**config.mk**
```make
export PLATFORM = asap7
export DESIGN_NAME = risc8_pipeline_core
export DESIGN_NICKNAME = d
export VERILOG_FILES = /design/src/rtl/risc8_pipeline_core.sv
export SDC_FILE = /design/constraint.sdc
export NUM_CORES = 1
export LEC_CHECK = 0
export BUFFER_PORTS_ARGS = -buffer_cell BUFx2_ASAP7_75t_R
export CAP_MARGIN = 20
export CORE_AREA = 0.8 0.8 18.2 16.7
export CORNER = BC
export CTS_BUF_LIST = BUFx8_ASAP7_75t_R
export DETAILED_ROUTE_END_ITERATION = 10
export DIE_AREA = 0 0 19 17.5
export PLACE_DENSITY = 0.77
export SETUP_SLACK_MARGIN = 10.0
export SLEW_MARGIN = 20
export SYNTH_ARGS = -nofsm -noshare
export SYNTH_HDL_FRONTEND = slang
export SYNTH_SLANG_ARGS = --single-unit
```
**constraint.sdc**
```tcl
# times in ps, capacitances in fF
create_clock -name clk -period 474 [get_ports clk]
set_clock_uncertainty 5 [all_clocks]
set_input_delay 142.2 -clock clk [delete_from_list [all_inputs] [get_ports clk]]
set_output_delay 142.2 -clock clk [all_outputs]
set_load 2 [all_outputs]
```
**src/rtl/risc8_pipeline_core.sv**
```systemverilog
// risc8_pipeline_core: 5-stage 8-bit RISC core running a fixed self-test program from ROM, then halting.
// Forwards from EX/MEM and MEM/WB, stalls once on load-use, and resolves BEQ in EX with a two-slot flush.
module risc8_pipeline_core #(
  parameter int PC_W   = 4,
  parameter int DATA_W = 8
) (
  input  logic clk,
  input  logic rst,
  output logic halted
);
  localparam logic [3:0] OP_ADD = 4'd1, OP_SUB = 4'd2, OP_LI = 4'd3, OP_LW = 4'd4,
                         OP_SW = 4'd5, OP_BEQ = 4'd6, OP_HALT = 4'd15;
  localparam logic [15:0] ROM [0:15] = '{
    16'h3205, 16'h340A, 16'h1650, 16'h380C, 16'h5700, 16'h4B00, 16'h2C88, 16'h638A,
    16'h3EFF, 16'h3EFF, 16'hF000, 16'h0000, 16'h0000, 16'h0000, 16'h0000, 16'h0000};

  function automatic logic [2:0] src1(input logic [15:0] ir);
    return ir[15:12] == OP_BEQ ? ir[11:9] : ir[8:6];
  endfunction
  function automatic logic [2:0] src2(input logic [15:0] ir);
    return ir[15:12] == OP_SW ? ir[11:9] : ir[15:12] == OP_BEQ ? ir[8:6] : ir[5:3];
  endfunction

  logic [PC_W-1:0]   pc;
  logic [15:0]       if_id_ir, id_ex_ir;
  logic [DATA_W-1:0] id_ex_v1, id_ex_v2;
  logic [3:0]        ex_mem_op, mem_wb_op;
  logic [2:0]        ex_mem_rd, mem_wb_rd;
  logic [DATA_W-1:0] ex_mem_res, ex_mem_sd, mem_wb_val;
  logic [DATA_W-1:0] reg_file [0:7];
  logic [DATA_W-1:0] data_mem_loc_12;
  logic              halt_seen;

  logic [3:0]        d_op, e_op;
  logic [2:0]        d_s1, d_s2, e_s1, e_s2, e_rd;
  logic              d_u1, d_u2, wb_we, exm_fw, stall, taken, fetch_stop;
  logic [DATA_W-1:0] rd1, rd2, f1, f2, alu, load;

  assign d_op  = if_id_ir[15:12];
  assign d_s1  = src1(if_id_ir);
  assign d_s2  = src2(if_id_ir);
  assign d_u1  = d_op inside {OP_ADD, OP_SUB, OP_LW, OP_SW, OP_BEQ};
  assign d_u2  = d_op inside {OP_ADD, OP_SUB, OP_SW, OP_BEQ};
  assign wb_we = mem_wb_op inside {OP_ADD, OP_SUB, OP_LI, OP_LW} && mem_wb_rd != 3'd0 && !halted;
  // Same-cycle WB write is visible to the ID read
  assign rd1   = (wb_we && mem_wb_rd == d_s1) ? mem_wb_val : reg_file[d_s1];
  assign rd2   = (wb_we && mem_wb_rd == d_s2) ? mem_wb_val : reg_file[d_s2];
  assign stall = id_ex_ir[15:12] == OP_LW && id_ex_ir[11:9] != 3'd0 &&
                 ((d_u1 && d_s1 == id_ex_ir[11:9]) || (d_u2 && d_s2 == id_ex_ir[11:9]));

  assign e_op   = id_ex_ir[15:12];
  assign e_rd   = id_ex_ir[11:9];
  assign e_s1   = src1(id_ex_ir);
  assign e_s2   = src2(id_ex_ir);
  assign exm_fw = ex_mem_op inside {OP_ADD, OP_SUB, OP_LI} && ex_mem_rd != 3'd0;
  assign f1 = (exm_fw && ex_mem_rd == e_s1) ? ex_mem_res : (wb_we && mem_wb_rd == e_s1) ? mem_wb_val : id_ex_v1;
  assign f2 = (exm_fw && ex_mem_rd == e_s2) ? ex_mem_res : (wb_we && mem_wb_rd == e_s2) ? mem_wb_val : id_ex_v2;
  assign alu = e_op == OP_ADD ? f1 + f2 :
               e_op == OP_SUB ? f1 - f2 :
               e_op == OP_LI  ? id_ex_ir[7:0] : f1 + {2'b00, id_ex_ir[5:0]};
  assign taken      = e_op == OP_BEQ && f1 == f2;
  assign fetch_stop = halt_seen || (d_op == OP_HALT && !taken);
  assign load       = ex_mem_res == 8'd12 ? data_mem_loc_12 : '0;

  always_ff @(posedge clk or negedge rst) begin
    if (!rst) begin
      pc              <= '0;
      if_id_ir        <= '0;
      id_ex_ir        <= '0;
      id_ex_v1        <= '0;
      id_ex_v2        <= '0;
      ex_mem_op       <= '0;
      ex_mem_rd       <= '0;
      ex_mem_res      <= '0;
      ex_mem_sd       <= '0;
      mem_wb_op       <= '0;
      mem_wb_rd       <= '0;
      mem_wb_val      <= '0;
      data_mem_loc_12 <= '0;
      halt_seen       <= 1'b0;
      halted          <= 1'b0;
    end else begin
      if (taken) begin
        pc       <= id_ex_ir[PC_W-1:0];
        if_id_ir <= '0;
        id_ex_ir <= '0;
      end else if (stall) begin
        id_ex_ir <= '0;
      end else begin
        pc        <= fetch_stop ? pc : pc + PC_W'(1);
        if_id_ir  <= fetch_stop ? 16'h0000 : ROM[pc];
        id_ex_ir  <= if_id_ir;
        id_ex_v1  <= rd1;
        id_ex_v2  <= rd2;
        halt_seen <= halt_seen || d_op == OP_HALT;
      end
      ex_mem_op  <= e_op;
      ex_mem_rd  <= e_rd;
      ex_mem_res <= alu;
      ex_mem_sd  <= f2;
      mem_wb_op  <= ex_mem_op;
      mem_wb_rd  <= ex_mem_rd;
      mem_wb_val <= ex_mem_op == OP_LW ? load : ex_mem_res;
      if (mem_wb_op == OP_HALT) halted <= 1'b1;
      if (!halted && ex_mem_op == OP_SW && ex_mem_res == 8'd12) data_mem_loc_12 <= ex_mem_sd;
    end
  end

  always_ff @(posedge clk or negedge rst) begin
    if (!rst) begin
      for (int i = 0; i < 8; i++) reg_file[i] <= '0;
    end else if (wb_we) begin
      reg_file[mem_wb_rd] <= mem_wb_val;
    end
  end
endmodule

```
Yosys cells after proc, flatten, opt, wreduce, memory -nomap -nowiden

Memories as Yosys holds them, arrays and structs flattened.
Cells that the tools add are included.

Add/subtract/negate cells: 4
Order comparisons: 5
Equality and inequality tests: 34
Multiplexer cells: 36
Bitwise operators: 6
Reductions and logical operators: 32

Operators with widths:

| kind                                                                   | count |
|---|---|
| 8-bit two-way mux                                                      | 16 |
| 16-bit two-way mux                                                     | 7 |
| 64-bit bitwise mux                                                     | 1 |
| 8-bit binary-select mux with 3-bit select                              | 2 |
| 4-bit by 3-bit equality test with 1-bit output (second input constant) | 9 |
| 4-bit by 2-bit equality test with 1-bit output (second input constant) | 7 |
| 8-bit demux with 3-bit select                                          | 1 |
| 3-bit equality test                                                    | 8 |
| 1-bit logical AND                                                      | 18 |
| 3-bit two-way mux                                                      | 6 |
| 4-bit by 1-bit equality test with 1-bit output (second input constant) | 4 |
| 4-bit greater-or-equal comparator (second input constant)              | 3 |
| 4-bit two-way mux                                                      | 3 |
| 3-bit inverter with 4-bit output                                       | 3 |
| 3-bit nonzero test                                                     | 4 |
| 8-bit by 6-bit adder with 8-bit output                                 | 1 |
| 8-bit adder                                                            | 1 |
| 4-bit equality test (second input constant)                            | 2 |
| 8-bit by 4-bit equality test with 1-bit output (second input constant) | 1 |
| 8-bit equality test                                                    | 1 |
| 4-bit nonzero test                                                     | 2 |
| 8-bit subtractor                                                       | 1 |
| 5-bit greater-or-equal comparator (second input constant)              | 1 |
| 4-bit inverter with 5-bit output                                       | 1 |
| 9 further kinds                                                        | 14 |

Register bits after elaboration: 164
Bits in read-only memories: 256
Output and inout port bits: 1
Logic and storage cells: 141
Memories kept: 1

Memory list:

| memory          | words | width | read ports | clocked after memory_dff | write ports | RTL line | RTL |
|---|---|---|---|---|---|---|---|
| (no name shown) | 16    | 16    | 1          | 0                        | 0           | 91       | `if_id_ir <= fetch_stop ? 16'h0000 : ROM[pc];` |

Depth between registers and ports, before layout

Gate-level depths: netlist of the first run.

Depth in word-level cells: 15
Depth in mapped cells: 19
Depth with buffers taken out: 16

Worst setup path after synthesis of the first run

Ideal clock, no wire load.

Kind: reg2reg
From: register id_ex_ir[15]
To: register ex_mem_res[7]
Setup time: 15.4 ps
Arrival: 430.7 ps
Required time: 453.6 ps
Setup slack: 22.8 ps
Stages on the path, launching flop included: 20
Buffers on the path: 3
Clock period less this slack: 451.2 ps
Cell sequence: DFFASRHQNx1 > BUFx4f > AND2x2 > BUFx3 > AND3x1 > OA31x2 > XNOR2x2 > AOI211x1 > BUFx6f > AND2x2 > NOR2x1 > OR2x2 > FAx1 > FAx1 > INVx1 > AO21x1 > AOI221x1 > OR4x1 > OA211x2 > OAI22x1

Longest elaborated chain between the ends: 10
Elaborated cells on any way between the ends: 26
Those cells by class: 3 x add/sub; 9 x eq/ne; 10 x mux; 4 x reduce/logical

RTL lines:

| item                                                                        | RTL line | RTL |
|---|---|---|
| start, declared                                                             | 25       | `logic [15:0] if_id_ir, id_ex_ir;` |
| start signal, assigned                                                      | 92       | `id_ex_ir <= if_id_ir;` |
| 4-bit by 3-bit equality test with 1-bit output                              | 18, 21   |  |
| 3-bit two-way mux, on equally long branches                                 | 18, 21   |  |
| 3-bit equality test or 3-bit two-way mux (tied branches)                    | 56, 21   |  |
| 1-bit logical AND or 3-bit equality test (tied branches)                    | 56, 57   |  |
| 8-bit two-way mux or 1-bit logical AND (tied branches)                      | 56, 57   |  |
| 8-bit two-way mux, on equally long branches                                 | 56, 57   |  |
| 8-bit by 6-bit adder with 8-bit output or 8-bit two-way mux (tied branches) | 60, 57   |  |
| 8-bit two-way mux or 8-bit subtractor (tied branches)                       | 60, 59   |  |
| 8-bit two-way mux                                                           | 59       | `e_op == OP_SUB ? f1 - f2 :` |
| 8-bit two-way mux *                                                         | 58       | `assign alu = e_op == OP_ADD ? f1 + f2 :` |
| named net alu[7]                                                            | 37       | `logic [DATA_W-1:0] rd1, rd2, f1, f2, alu, load;` |
| end signal, assigned                                                        | 99       | `ex_mem_res <= alu;` |
| end, declared                                                               | 29       | `logic [DATA_W-1:0] ex_mem_res, ex_mem_sd, mem_wb_val;` |

The timed path passes the listed nets; every way through them passes the cells marked *.
A chain may end at the register's enable or synchronous reset.

Final worst setup path of the first run

From: register id_ex_ir[12]
To: register id_ex_v1[7]

Longest elaborated chain between the ends: 11
Elaborated cells on any way between the ends: 25
Those cells by class: 8 x eq/ne; 7 x mux; 2 x bitwise; 8 x reduce/logical

RTL lines:

| item                                           | RTL line   | RTL |
|---|---|---|
| 4-bit by 3-bit equality test with 1-bit output | 18, 21, 61 |  |
| 3-bit two-way mux (2 in a row)                 | 21         | `return ir[15:12] == OP_SW ? ir[11:9] : ir[15:12] == OP_BEQ ? ir[8:6] : ir[5:3];` |
| 3-bit equality test                            | 57         | `assign f2 = (exm_fw && ex_mem_rd == e_s2) ? ex_mem_res : (wb_we && mem_wb_rd == e_s2) ? mem_wb_val : id_ex_v2;` |
| 1-bit logical AND                              | 57         |  |
| 8-bit two-way mux (2 in a row)                 | 57         |  |
| 8-bit equality test                            | 61         | `assign taken = e_op == OP_BEQ && f1 == f2;` |
| 1-bit logical AND                              | 61         |  |
| 1-bit inverter (no source line)                | n/a        |  |
| 2-bit AND reduction (no source line) *         | n/a        |  |
| end signal, assigned                           | 93         | `id_ex_v1 <= rd1;` |
| end, declared                                  | 26         | `logic [DATA_W-1:0] id_ex_v1, id_ex_v2;` |

Mark *: on every way between the ends. The rest lies on a longest branch, timed or not.

==> metrics.yaml, run 1 <==
clocking:
  cts.path.max_buffers: 2
  cts_resized: 0
  clk_latency_ps: 52
  cts_root_buf: "BUFx8"
  numCtsBuffers: 17
  cts_tree: "built"
  postCtsHoldBufs: 0
  cts_setup_buffers: 0
  clock-sinks: 154
  path_clk_slew_ps: 15
  cts.htree.levels: 4
yosys:
  yosysTopAreaCell: "DFFASRHQNx1"
  synth-seq-area-share_pct: 36.3
  ys_async_sr_fraction_pct: 100
  ys_warn_count: 1
  avgSynthCellArea_um2: 0.141
  synth_cell_type_count: 53
  syn_inst: 1141
  synth_seq_cells: 154
  synth.most_common_cell: "DFFASRHQNx1"
  synth_flop_cell: "DFFASRHQNx1"
  synthesis.area_um2: 161
  netlist_top_cells_count: "DFFASRHQNx1 (154), NAND2x1 (128), OA21x2 (88), AO21x1 (79), INVx1 (76)"
  synthTopCellsByArea: "DFFASRHQNx1 (36%), NAND2x1 (7.0%), OA21x2 (5.6%)"
  synth.top_cell.area_share_pct: 36.3
setup_path:
  start_kind: "flop"
  crit_arrival_ps: 488
  crit_path_end_kind: "flop"
  critPathTopFamily: "simple AND/OR/NAND/NOR gates"
  cp_num_buf_inv: 3
  worst-setup-path-type: "flop to flop"
  slowest_delay_ps: 45
  cpMaxStageDelayCell: "AND4x2"
  path_cells: "BUFx3 -> AND2x2 -> BUFx3 -> AO211x2 -> AND5x1 -> AND4x2 -> OA31x2 -> OR3x1 -> AND4x2 -> AND5x2 -> AO21x2 -> BUFx6f -> OA21x2"
  path_max_fanout: 19
  cp.required_ps: 504
sta:
  slew_headroom_pct: 34.0
  setup_tns_ps: 0
  tightest_slew_ps: 211
  slew_viol_final: 0
  fmax_mhz: 2180
  fin_crit_ps: 459
  hold_viol: 0
  final.period_utilization_pct: 96.8
  setup_viol: 0
  rsz0062_at_grt: "no"
worst_hold_path:
  hold_class: "flop to flop"
detailed_routing:
  post_drt_wl_per_cell_um: 2.47
  vias_per_cell: 8.28
  num_vias: 11700
  routed_wl_um: 3490
  drc: 0
  drtIter0Drc: 367
  postRouteAntennaNets: 0
  first_pass_iters: 4
floorplanning:
  pin_count: 3
  start_util_pct: 59.0
  die_area_um2: 333
  std_cell_rows: 58
  core_um2: 272
  die_w_um: 19
  die_y_um: 17.5
grt:
  gr-usage-all-layers_pct: 12.8
  gr-total-overflow: 0
  grt_pass1_wl_um: 5400
  grt_max_degree: 60
  grt_pass1_vias: 10200
finish:
  ff_latch_area_um2: 58.4
  drive_above_1_share_pct: 29.7
  multi_input_area_um2: 91.5
  final_area_um2: 173
  fillers: 1384
  fin_nets: 1287
  area_growth_pct: 7.67
  diodes: 0
pwr:
  p_leak_uw: 0.103
  peakVddDrop_uv: 2110
  p_per_area_nw_per_um2: 4130
status:
  status: "completed"
placement:
  place_area_um2: 167
  portBuffers: 2
  globalplace.congestion: 0.587
  hpwl_um: 2590
flow_run:
  drv_cap: 0
==> worst paths after layout <==
kind | depth (start not counted) | to | from | slack (ps)
max in group asynchronous | 2 | data_mem_loc_12[5] | rst | 257
min in group asynchronous | 1 | reg_file[11] | rst | 97
setup / recovery | 13 | id_ex_v1[7] | id_ex_ir[12] | 15
hold / removal | 1 | mem_wb_op[0] | ex_mem_op[0] | 32
hold reg to reg | 1 | mem_wb_op[0] | ex_mem_op[0] | 32
setup reg to reg | 13 | id_ex_v1[7] | id_ex_ir[12] | 15
==> placed cells by master, fill, tap and decap left out, drive strengths merged, types with 14 or more instances in the layout <==
cell type and count:
DFFASRHQN 154, TIEHI 154, NAND2 129, INV 90, OA21 88, AO21 80
BUF 62, AND2 57, OA211 52, NOR2 47, OAI22 39, OR3 38
AOI21 38, AND3 32, XNOR2 32, OR4 30, AND4 26, OR2 14
==> worst reg2reg max path: cells and delay by family, from the launching register on <==
kind / cells / stage delay [ps]
and+or+nand+nor: 6 / 185
buffers and inverters: 3 / 69
AOI/OAI and AO/OA: 4 / 141
DFF: 1 / 44
==> final cells by class <==
type | instances | share of cell area [%]
clock buffer | 18 | 1.82
multi-input combinational | 830 | 52.9
tap | 116 | 1.95
tie | 154 | 3.89
clock inverter | 14 | 1.26
inverter | 80 | 2.07
sequential | 154 | 33.7
timing repair buffer | 44 | 2.38
==> state kept, by name (all words and copies together) (netlist names) <==
name,cells
data_mem_loc_12,8
ex_mem_op,4
ex_mem_rd,3
ex_mem_res,8
ex_mem_sd,8
halt_seen,1
halted,1
id_ex_ir,15
id_ex_v1,8
id_ex_v2,8
if_id_ir,15
mem_wb_op,4
mem_wb_rd,3
mem_wb_val,8
pc,4
reg_file,56
==> logic make-up after synthesis <==
logic type	share of synthesized area (%)
AO/OA/AOI/OAI	27.6
AND/OR/NAND/NOR	23.9
XOR/XNOR	4.00
flip-flops	36.3
adder cells (fa/ha/maj)	1.41
buffers and inverters	6.71
other	0.0272
==> power breakdown <==
group	leakage, µW	switching (µW)	internal [µW]	total (µW)
clock network	0.00376	212	192	404
logic	0.0831	21.7	1.17	22.9
registers	0.0161	0	288	288
total	0.103	233	481	715
==> per-stage QoR <==
stage	setup WS (ps)	hold WS, ps	utilization, %	cells	power, µW
5_1_grt	9.42	34.1	63.5	1410	734
2_1_floorplan	22.8	30.6	-	1294	307
4_1_cts	13.2	31.9	63.4	1406	717
3_3_place_gp	21.6	32.1	61.4	1374	318
3_5_place_dp	17.3	32.0	61.4	1374	318
6_report	15.1	31.9	63.5	1410	715
==> per-layer routing <==
layer / wire length, µm / global-route usage (%)
M7: 0 / 0
M6: 0 / 0
M5: 38 / 1.91
M4: 418 / 2.84
M3: 1750 / 26.5
M2: 1280 / 31.4
(Power assumes the default switching activity.)
==> run 2: changes to the inputs <==
--- a/config.mk
+++ b/config.mk
@@ -5,13 +5,13 @@
 export SDC_FILE = /design/constraint.sdc
 export NUM_CORES = 1
 export LEC_CHECK = 0
-export BUFFER_PORTS_ARGS = -buffer_cell BUFx2_ASAP7_75t_R
 export CAP_MARGIN = 20
 export CORE_AREA = 0.8 0.8 18.2 16.7
 export CORNER = BC
 export CTS_BUF_LIST = BUFx8_ASAP7_75t_R
 export DETAILED_ROUTE_END_ITERATION = 10
 export DIE_AREA = 0 0 19 17.5
+export DONT_BUFFER_PORTS = 1
 export PLACE_DENSITY = 0.77
 export SETUP_SLACK_MARGIN = 10.0
 export SLEW_MARGIN = 20
==> metrics.yaml, run 2 (synthesized netlist as in run 1, its figures left out) <==
status:
  status: "completed"
finish:
  largest_register: "reg_file"
  drive_above_1_share_pct: 29.8  # +0.11 points
  final_core_util_pct: 63.6  # +0.070 points
  diodes: 0  # unchanged
  final_area_um2: 173  # +0.11%
  reg.largest.list: "reg_file (56), id_ex_ir (15), if_id_ir (15)"
  largest_reg_flops: 56  # unchanged
  instances_no_fill: 1412  # +0.14%
  fin_nets: 1289  # +0.16%
  mostFrequentLayoutCells: "DFFASRHQNx1 (154), TIEHIx1 (154), NAND2x1 (128)"
  area_growth_pct: 7.78
placement:
  place_area_um2: 167  # -0.15%
  place_ws_ps: 18.5  # +1.12 ps
  placedCellCount: 1371  # -0.22%
  hpwl_um: 2500  # -3.3%
  globalplace.congestion: 0.591  # +0.61%
  portBuffers: 0  # -2
detailed_routing:
  postRouteAntennaNets: 0  # unchanged
  vias_per_cell: 8.34  # +0.80%
  routed_wl_um: 3470  # -0.52%
  post_drt_wl_per_cell_um: 2.46  # -0.66%
  first_pass_iters: 6  # +2
  drtIter0Drc: 400  # +9.0%
  num_vias: 11800  # +0.94%
  drc: 0  # unchanged
floorplanning:
  std_cell_rows: 58  # unchanged
  die_w_um: 19  # unchanged
  start_util_pct: 59.0  # unchanged
  pin_count: 3  # unchanged
  die_y_um: 17.5  # unchanged
  core_um2: 272  # unchanged
  die_area_um2: 333  # unchanged
setup_path:
  cp.required_ps: 503  # about the same
  worst-setup-path-type: "flop to flop"
  start_kind: "flop"
  crit_arrival_ps: 486  # -3 ps
  cpMaxStageDelayCell: "DFFASRHQNx1"
  slowest_delay_ps: 56  # +11 ps
  crit_path_end_kind: "flop"
  path_max_fanout: 6  # -13
  path_cells: "BUFx3 -> INVx2 -> OR3x1 -> AOI221x1 -> XNOR2x2 -> OR5x1 -> OA211x2 -> NOR2x1 -> OR2x2 -> FAx1 -> AO21x1 -> OA22x2 -> AO221x1 -> OA211x2 -> AO21x1 -> AO221x1 -> AOI21x1"
worst_hold_path:
  hold_class: "flop to flop"
clocking:
  numCtsBuffers: 17  # unchanged
  cts_root_buf: "BUFx8"
  clock-sinks: 154  # unchanged
  postCtsHoldBufs: 0  # unchanged
  path_clk_slew_ps: 15  # about the same
  cts_resized: 0  # unchanged
  cts.path.max_buffers: 2  # unchanged
  cts_setup_buffers: 0  # unchanged
  cts_tree: "built"
  clk_latency_ps: 50  # about the same
  cts.htree.levels: 4  # unchanged
grt:
  grt_max_degree: 155  # +160%
  gr-usage-all-layers_pct: 12.8  # -0.064 points
  gr-total-overflow: 0  # unchanged
  grt_pass1_vias: 10100  # -0.89%
  grt_pass1_wl_um: 5390  # -0.26%
sta:
  slew_headroom_pct: 20.1  # -14 points
  fmax_mhz: 2190  # +0.60%
  slew_viol_final: 0  # unchanged
  fin_crit_ps: 456  # -2.75 ps
  tightest_slew_ps: 256  # +44.3 ps
  setup_viol: 0  # unchanged
  final.period_utilization_pct: 96.2  # -0.58 points
  worst_slack_ps: 17.8  # +2.75 ps
  setup_tns_ps: 0  # unchanged
  hold_viol: 0  # unchanged
  rsz0062_at_grt: "yes"
pwr:
  share_comb_of_total_power_pct: 1.7  # -1.5 points
  p_leak_uw: 0.103  # +0.44%
  peakVddDrop_uv: 2870  # +36%
  switching_power_uw: 222  # -5.0%
  p_int_uw: 480  # -0.30%
  p_per_area_nw_per_um2: 4050  # -2.0%
  power_frac_seq_pct: 41.0  # +0.7 points
  switching_share_pct: 31.6  # -1.1 points
  clkPwrFrac_pct: 57.3  # +0.8 points
flow_run:
  drv_cap: 0  # unchanged
[run 2: layer usage]
layer	wire, µm	vias to the layer above	track usage [%]
M7	0	-	0
M4	428	39	3.07
M1	-	4214	-
M3	1730	848	25.8
M6	3	0	0
M5	34	2	1.84
M2	1270	6677	31.8
[run 2: metrics by stage]
step | power, µW | hold slack [ps]
final | 701 | 32.1
after floorplan | 307 | 30.6
after global routing | 720 | 33.8
after detailed placement | 307 | 32.6
after CTS | 705 | 32.5
after global placement | 307 | 32.1
[run 2: path summary, 6_finish.rpt]
check | from | end | slack (ps) | cells past startpoint
setup / recovery | id_ex_ir[15] | ex_mem_res[6] | 18 | 17
hold / removal | ex_mem_op[0] | mem_wb_op[0] | 32 | 1
setup reg to reg | id_ex_ir[15] | ex_mem_res[6] | 18 | 17
hold reg to reg | ex_mem_op[0] | mem_wb_op[0] | 32 | 1
max in group asynchronous | rst | ex_mem_sd[4] | 316 | 0
min in group asynchronous | rst | reg_file[27] | 68 | 0
[run 2: area by class of cell]
class	instances	area, µm²
Fill cell	1436	99.1
Multi-Input combinational cell	830	91.5
Sequential cell	154	58.4
Tie cell	154	6.74
Timing Repair Buffer	46	4.32
Inverter	80	3.59
Tap cell	116	3.38
Clock buffer	18	3.15
Clock inverter	14	2.17
[run 2: worst max-delay path: cells and delay by family, from the launching register on]
kind	cells	cell delay, ps
compound gates	9	196
buf+inv	2	33
fa+ha+maj	1	26
simple gates	4	86
xor+xnor	1	35
flops	1	56
[run 2: power by group through the flow]
stage,Sequential (µW),Combinational [µW],Clock [µW]
after floorplan,295,11.3,0
after global placement,295,11.3,0
after detailed placement,295,11.3,0
after CTS,288,11.3,406
after global routing,288,13.1,420
final,288,11.9,402
==> run 3: changes to the inputs <==
--- a/config.mk
+++ b/config.mk
@@ -8,7 +8,7 @@
 export CAP_MARGIN = 20
 export CORE_AREA = 0.8 0.8 18.2 16.7
 export CORNER = BC
-export CTS_BUF_LIST = BUFx8_ASAP7_75t_R
+export CTS_BUF_LIST = BUFx4_ASAP7_75t_R BUFx8_ASAP7_75t_R BUFx16f_ASAP7_75t_R
 export DETAILED_ROUTE_END_ITERATION = 10
 export DIE_AREA = 0 0 19 17.5
 export DONT_BUFFER_PORTS = 1
==> metrics.yaml, run 3 (synthesized netlist as in run 1, its figures left out) <==
pwr:
  peakVddDrop_uv: 3700  # +29%
  p_leak_uw: 0.107  # +3.2%
  p_total_uw: 918  # +31%
  p_per_area_nw_per_um2: 5210  # +29%
detailed_routing:
  drtIter0Drc: 387  # -3.3%
  post_drt_wl_per_cell_um: 2.46  # +0.20%
  drc: 0  # unchanged
  routed_wl_um: 3480  # +0.35%
  num_vias: 11700  # -0.44%
  postRouteAntennaNets: 0  # unchanged
  vias_per_cell: 8.29  # -0.58%
  first_pass_iters: 4  # -2
setup_path:
  crit_start: "id_ex_ir[13]"
  cpMaxStageDelayCell: "DFFASRHQNx1"
  cp_num_buf_inv: 4  # +2
  start_kind: "flop"
  crit_arrival_ps: 515  # +30 ps
  path_cells: "BUFx3 -> NOR2x2 -> BUFx3 -> AO211x2 -> AND5x1 -> AND5x1 -> AO31x2 -> INVx1 -> FAx1 -> FAx1 -> INVx1 -> AO21x1 -> AOI221x1 -> OR4x1 -> OA211x2 -> OAI22x1"
  r2r_cells: 16  # -1
  crit_path_end_kind: "flop"
  reg2reg_to: "ex_mem_res[7]"
  critPathTopFamily: "compound AO/OA/AOI/OAI gates"
  slowest_delay_ps: 51  # -4 ps
  crit_path_end: "ex_mem_res[7]"
  worstReg2RegStart: "id_ex_ir[13]"
  worst-setup-path-type: "flop to flop"
  cp.required_ps: 536  # +33 ps
  r2r_slack_ps: 21  # +3 ps
  cp.depth: 16  # -1
  path_max_fanout: 20  # +14
sta:
  slew_headroom_pct: 38.4  # +18 points
  rsz0062_at_grt: "no"
  worst_slack_ps: 20.7  # +2.85 ps
  setup_tns_ps: 0  # unchanged
  setup_viol: 0  # unchanged
  final.period_utilization_pct: 95.6  # -0.60 points
  hold_viol: 0  # unchanged
  slew_viol_final: 0  # unchanged
  fmax_mhz: 2210  # +0.63%
  tightest_slew_ps: 197  # -58.5 ps
  fin_crit_ps: 453  # -2.85 ps
clocking:
  cts_tree: "built"
  clk_latency_ps: 86  # +35 ps
  clock-sinks: 154  # unchanged
  cts_root_buf: "BUFx4"
  path_clk_slew_ps: 14  # about the same
  cts.path.max_buffers: 2  # unchanged
  cts.htree.levels: 4  # unchanged
  numCtsBuffers: 17  # unchanged
placement:
  hpwl_um: 2500  # unchanged
  placedCellCount: 1371  # unchanged
  globalplace.congestion: 0.591  # unchanged
  portBuffers: 0  # unchanged
  place_ws_ps: 18.5  # unchanged
floorplanning:
  pin_count: 3  # unchanged
  die_w_um: 19  # unchanged
  start_util_pct: 59.0  # unchanged
  die_y_um: 17.5  # unchanged
  die_area_um2: 333  # unchanged
  core_um2: 272  # unchanged
  std_cell_rows: 58  # unchanged
grt:
  gr-total-overflow: 0  # unchanged
  grt_pass1_wl_um: 5450  # +1.2%
  gr-usage-all-layers_pct: 12.9  # +0.16 points
  grt_max_degree: 155  # unchanged
  grt_pass1_vias: 10100  # +0.64%
worst_hold_path:
  min_path_cells: 1  # unchanged
  hold_class: "flop to flop"
finish:
  drive_above_1_share_pct: 29.9  # +0.11 points
  fin_nets: 1291  # +0.16%
  mostFrequentLayoutCells: "DFFASRHQNx1 (154), TIEHIx1 (154), NAND2x1 (128)"
  instances_no_fill: 1414  # +0.14%
  largest_register: "reg_file"
  reg.largest.list: "reg_file (56), id_ex_ir (15), if_id_ir (15)"
  largest_reg_flops: 56  # unchanged
  area_growth_pct: 9.52
  final_core_util_pct: 64.6  # +1.0 points
  diodes: 0  # unchanged
status:
  status: "completed"
flow_run:
  drv_cap: 0  # unchanged
run 3: how the worst min path moves through the flow:
stage	startpoint	to	slack, ps
6_report	if_id_ir[2]	id_ex_ir[2]	30
5_1_grt	if_id_ir[2]	id_ex_ir[2]	32
4_1_cts	if_id_ir[2]	id_ex_ir[2]	32
3_5_place_dp	ex_mem_op[0]	mem_wb_op[0]	33
3_3_place_gp	ex_mem_op[0]	mem_wb_op[0]	32
2_1_floorplan	ex_mem_op[0]	mem_wb_op[0]	31
run 3: worst register-to-register path, stage delays in order, from the launching register on:
cell and delay [ps]:
DFFASRHQNx1 51, BUFx3 21, NOR2x2 8, BUFx3 26
AO211x2 30, AND5x1 33, AND5x1 32, AO31x2 25
INVx1 26, FAx1 42, FAx1 26, INVx1 11
AO21x1 21, AOI221x1 20, OR4x1 29, OA211x2 27
OAI22x1 11
run 3: area by class of cell:
class                      count  area, µm²
sequential                   154       58.4
clock inverter                14       2.17
inverter                      80       3.59
multi-input combinational    830       91.5
timing repair buffer          48       4.84
tap                          116       3.38
tie                          154       6.74
fill                        1412       96.3
clock buffer                  18       5.41
run 3: per-layer routing:
| layer | track usage [%] | wire [µm] |
|---|---|---|
| M3 | 26.2 | 1760 |
| M2 | 32.1 | 1240 |
| M6 | 0 | 3 |
| M7 | 0 | 0 |
| M4 | 3.16 | 457 |
| M5 | 1.73 | 31 |
run 3: through the flow:
| step | area (µm²) | hold WS [ps] |
|---|---|---|
| after detailed placement | 167 | 32.6 |
| after CTS | 175 | 32.2 |
| after floorplan | 167 | 30.6 |
| final | 176 | 30.0 |
| after global routing | 176 | 31.8 |
| after global placement | 167 | 32.1 |
run 3: where the power goes:
group	switching, µW	internal, µW
Combinational	19.4	1.46
Clock	244	364
Sequential	0	288
Total	263	654
run 3: timing repair:
action,CTS,global route
setup endpoints to repair,0,29
hold buffers,0,0
setup buffers,0,10
resized for setup,0,0
hold endpoints to repair,0,0
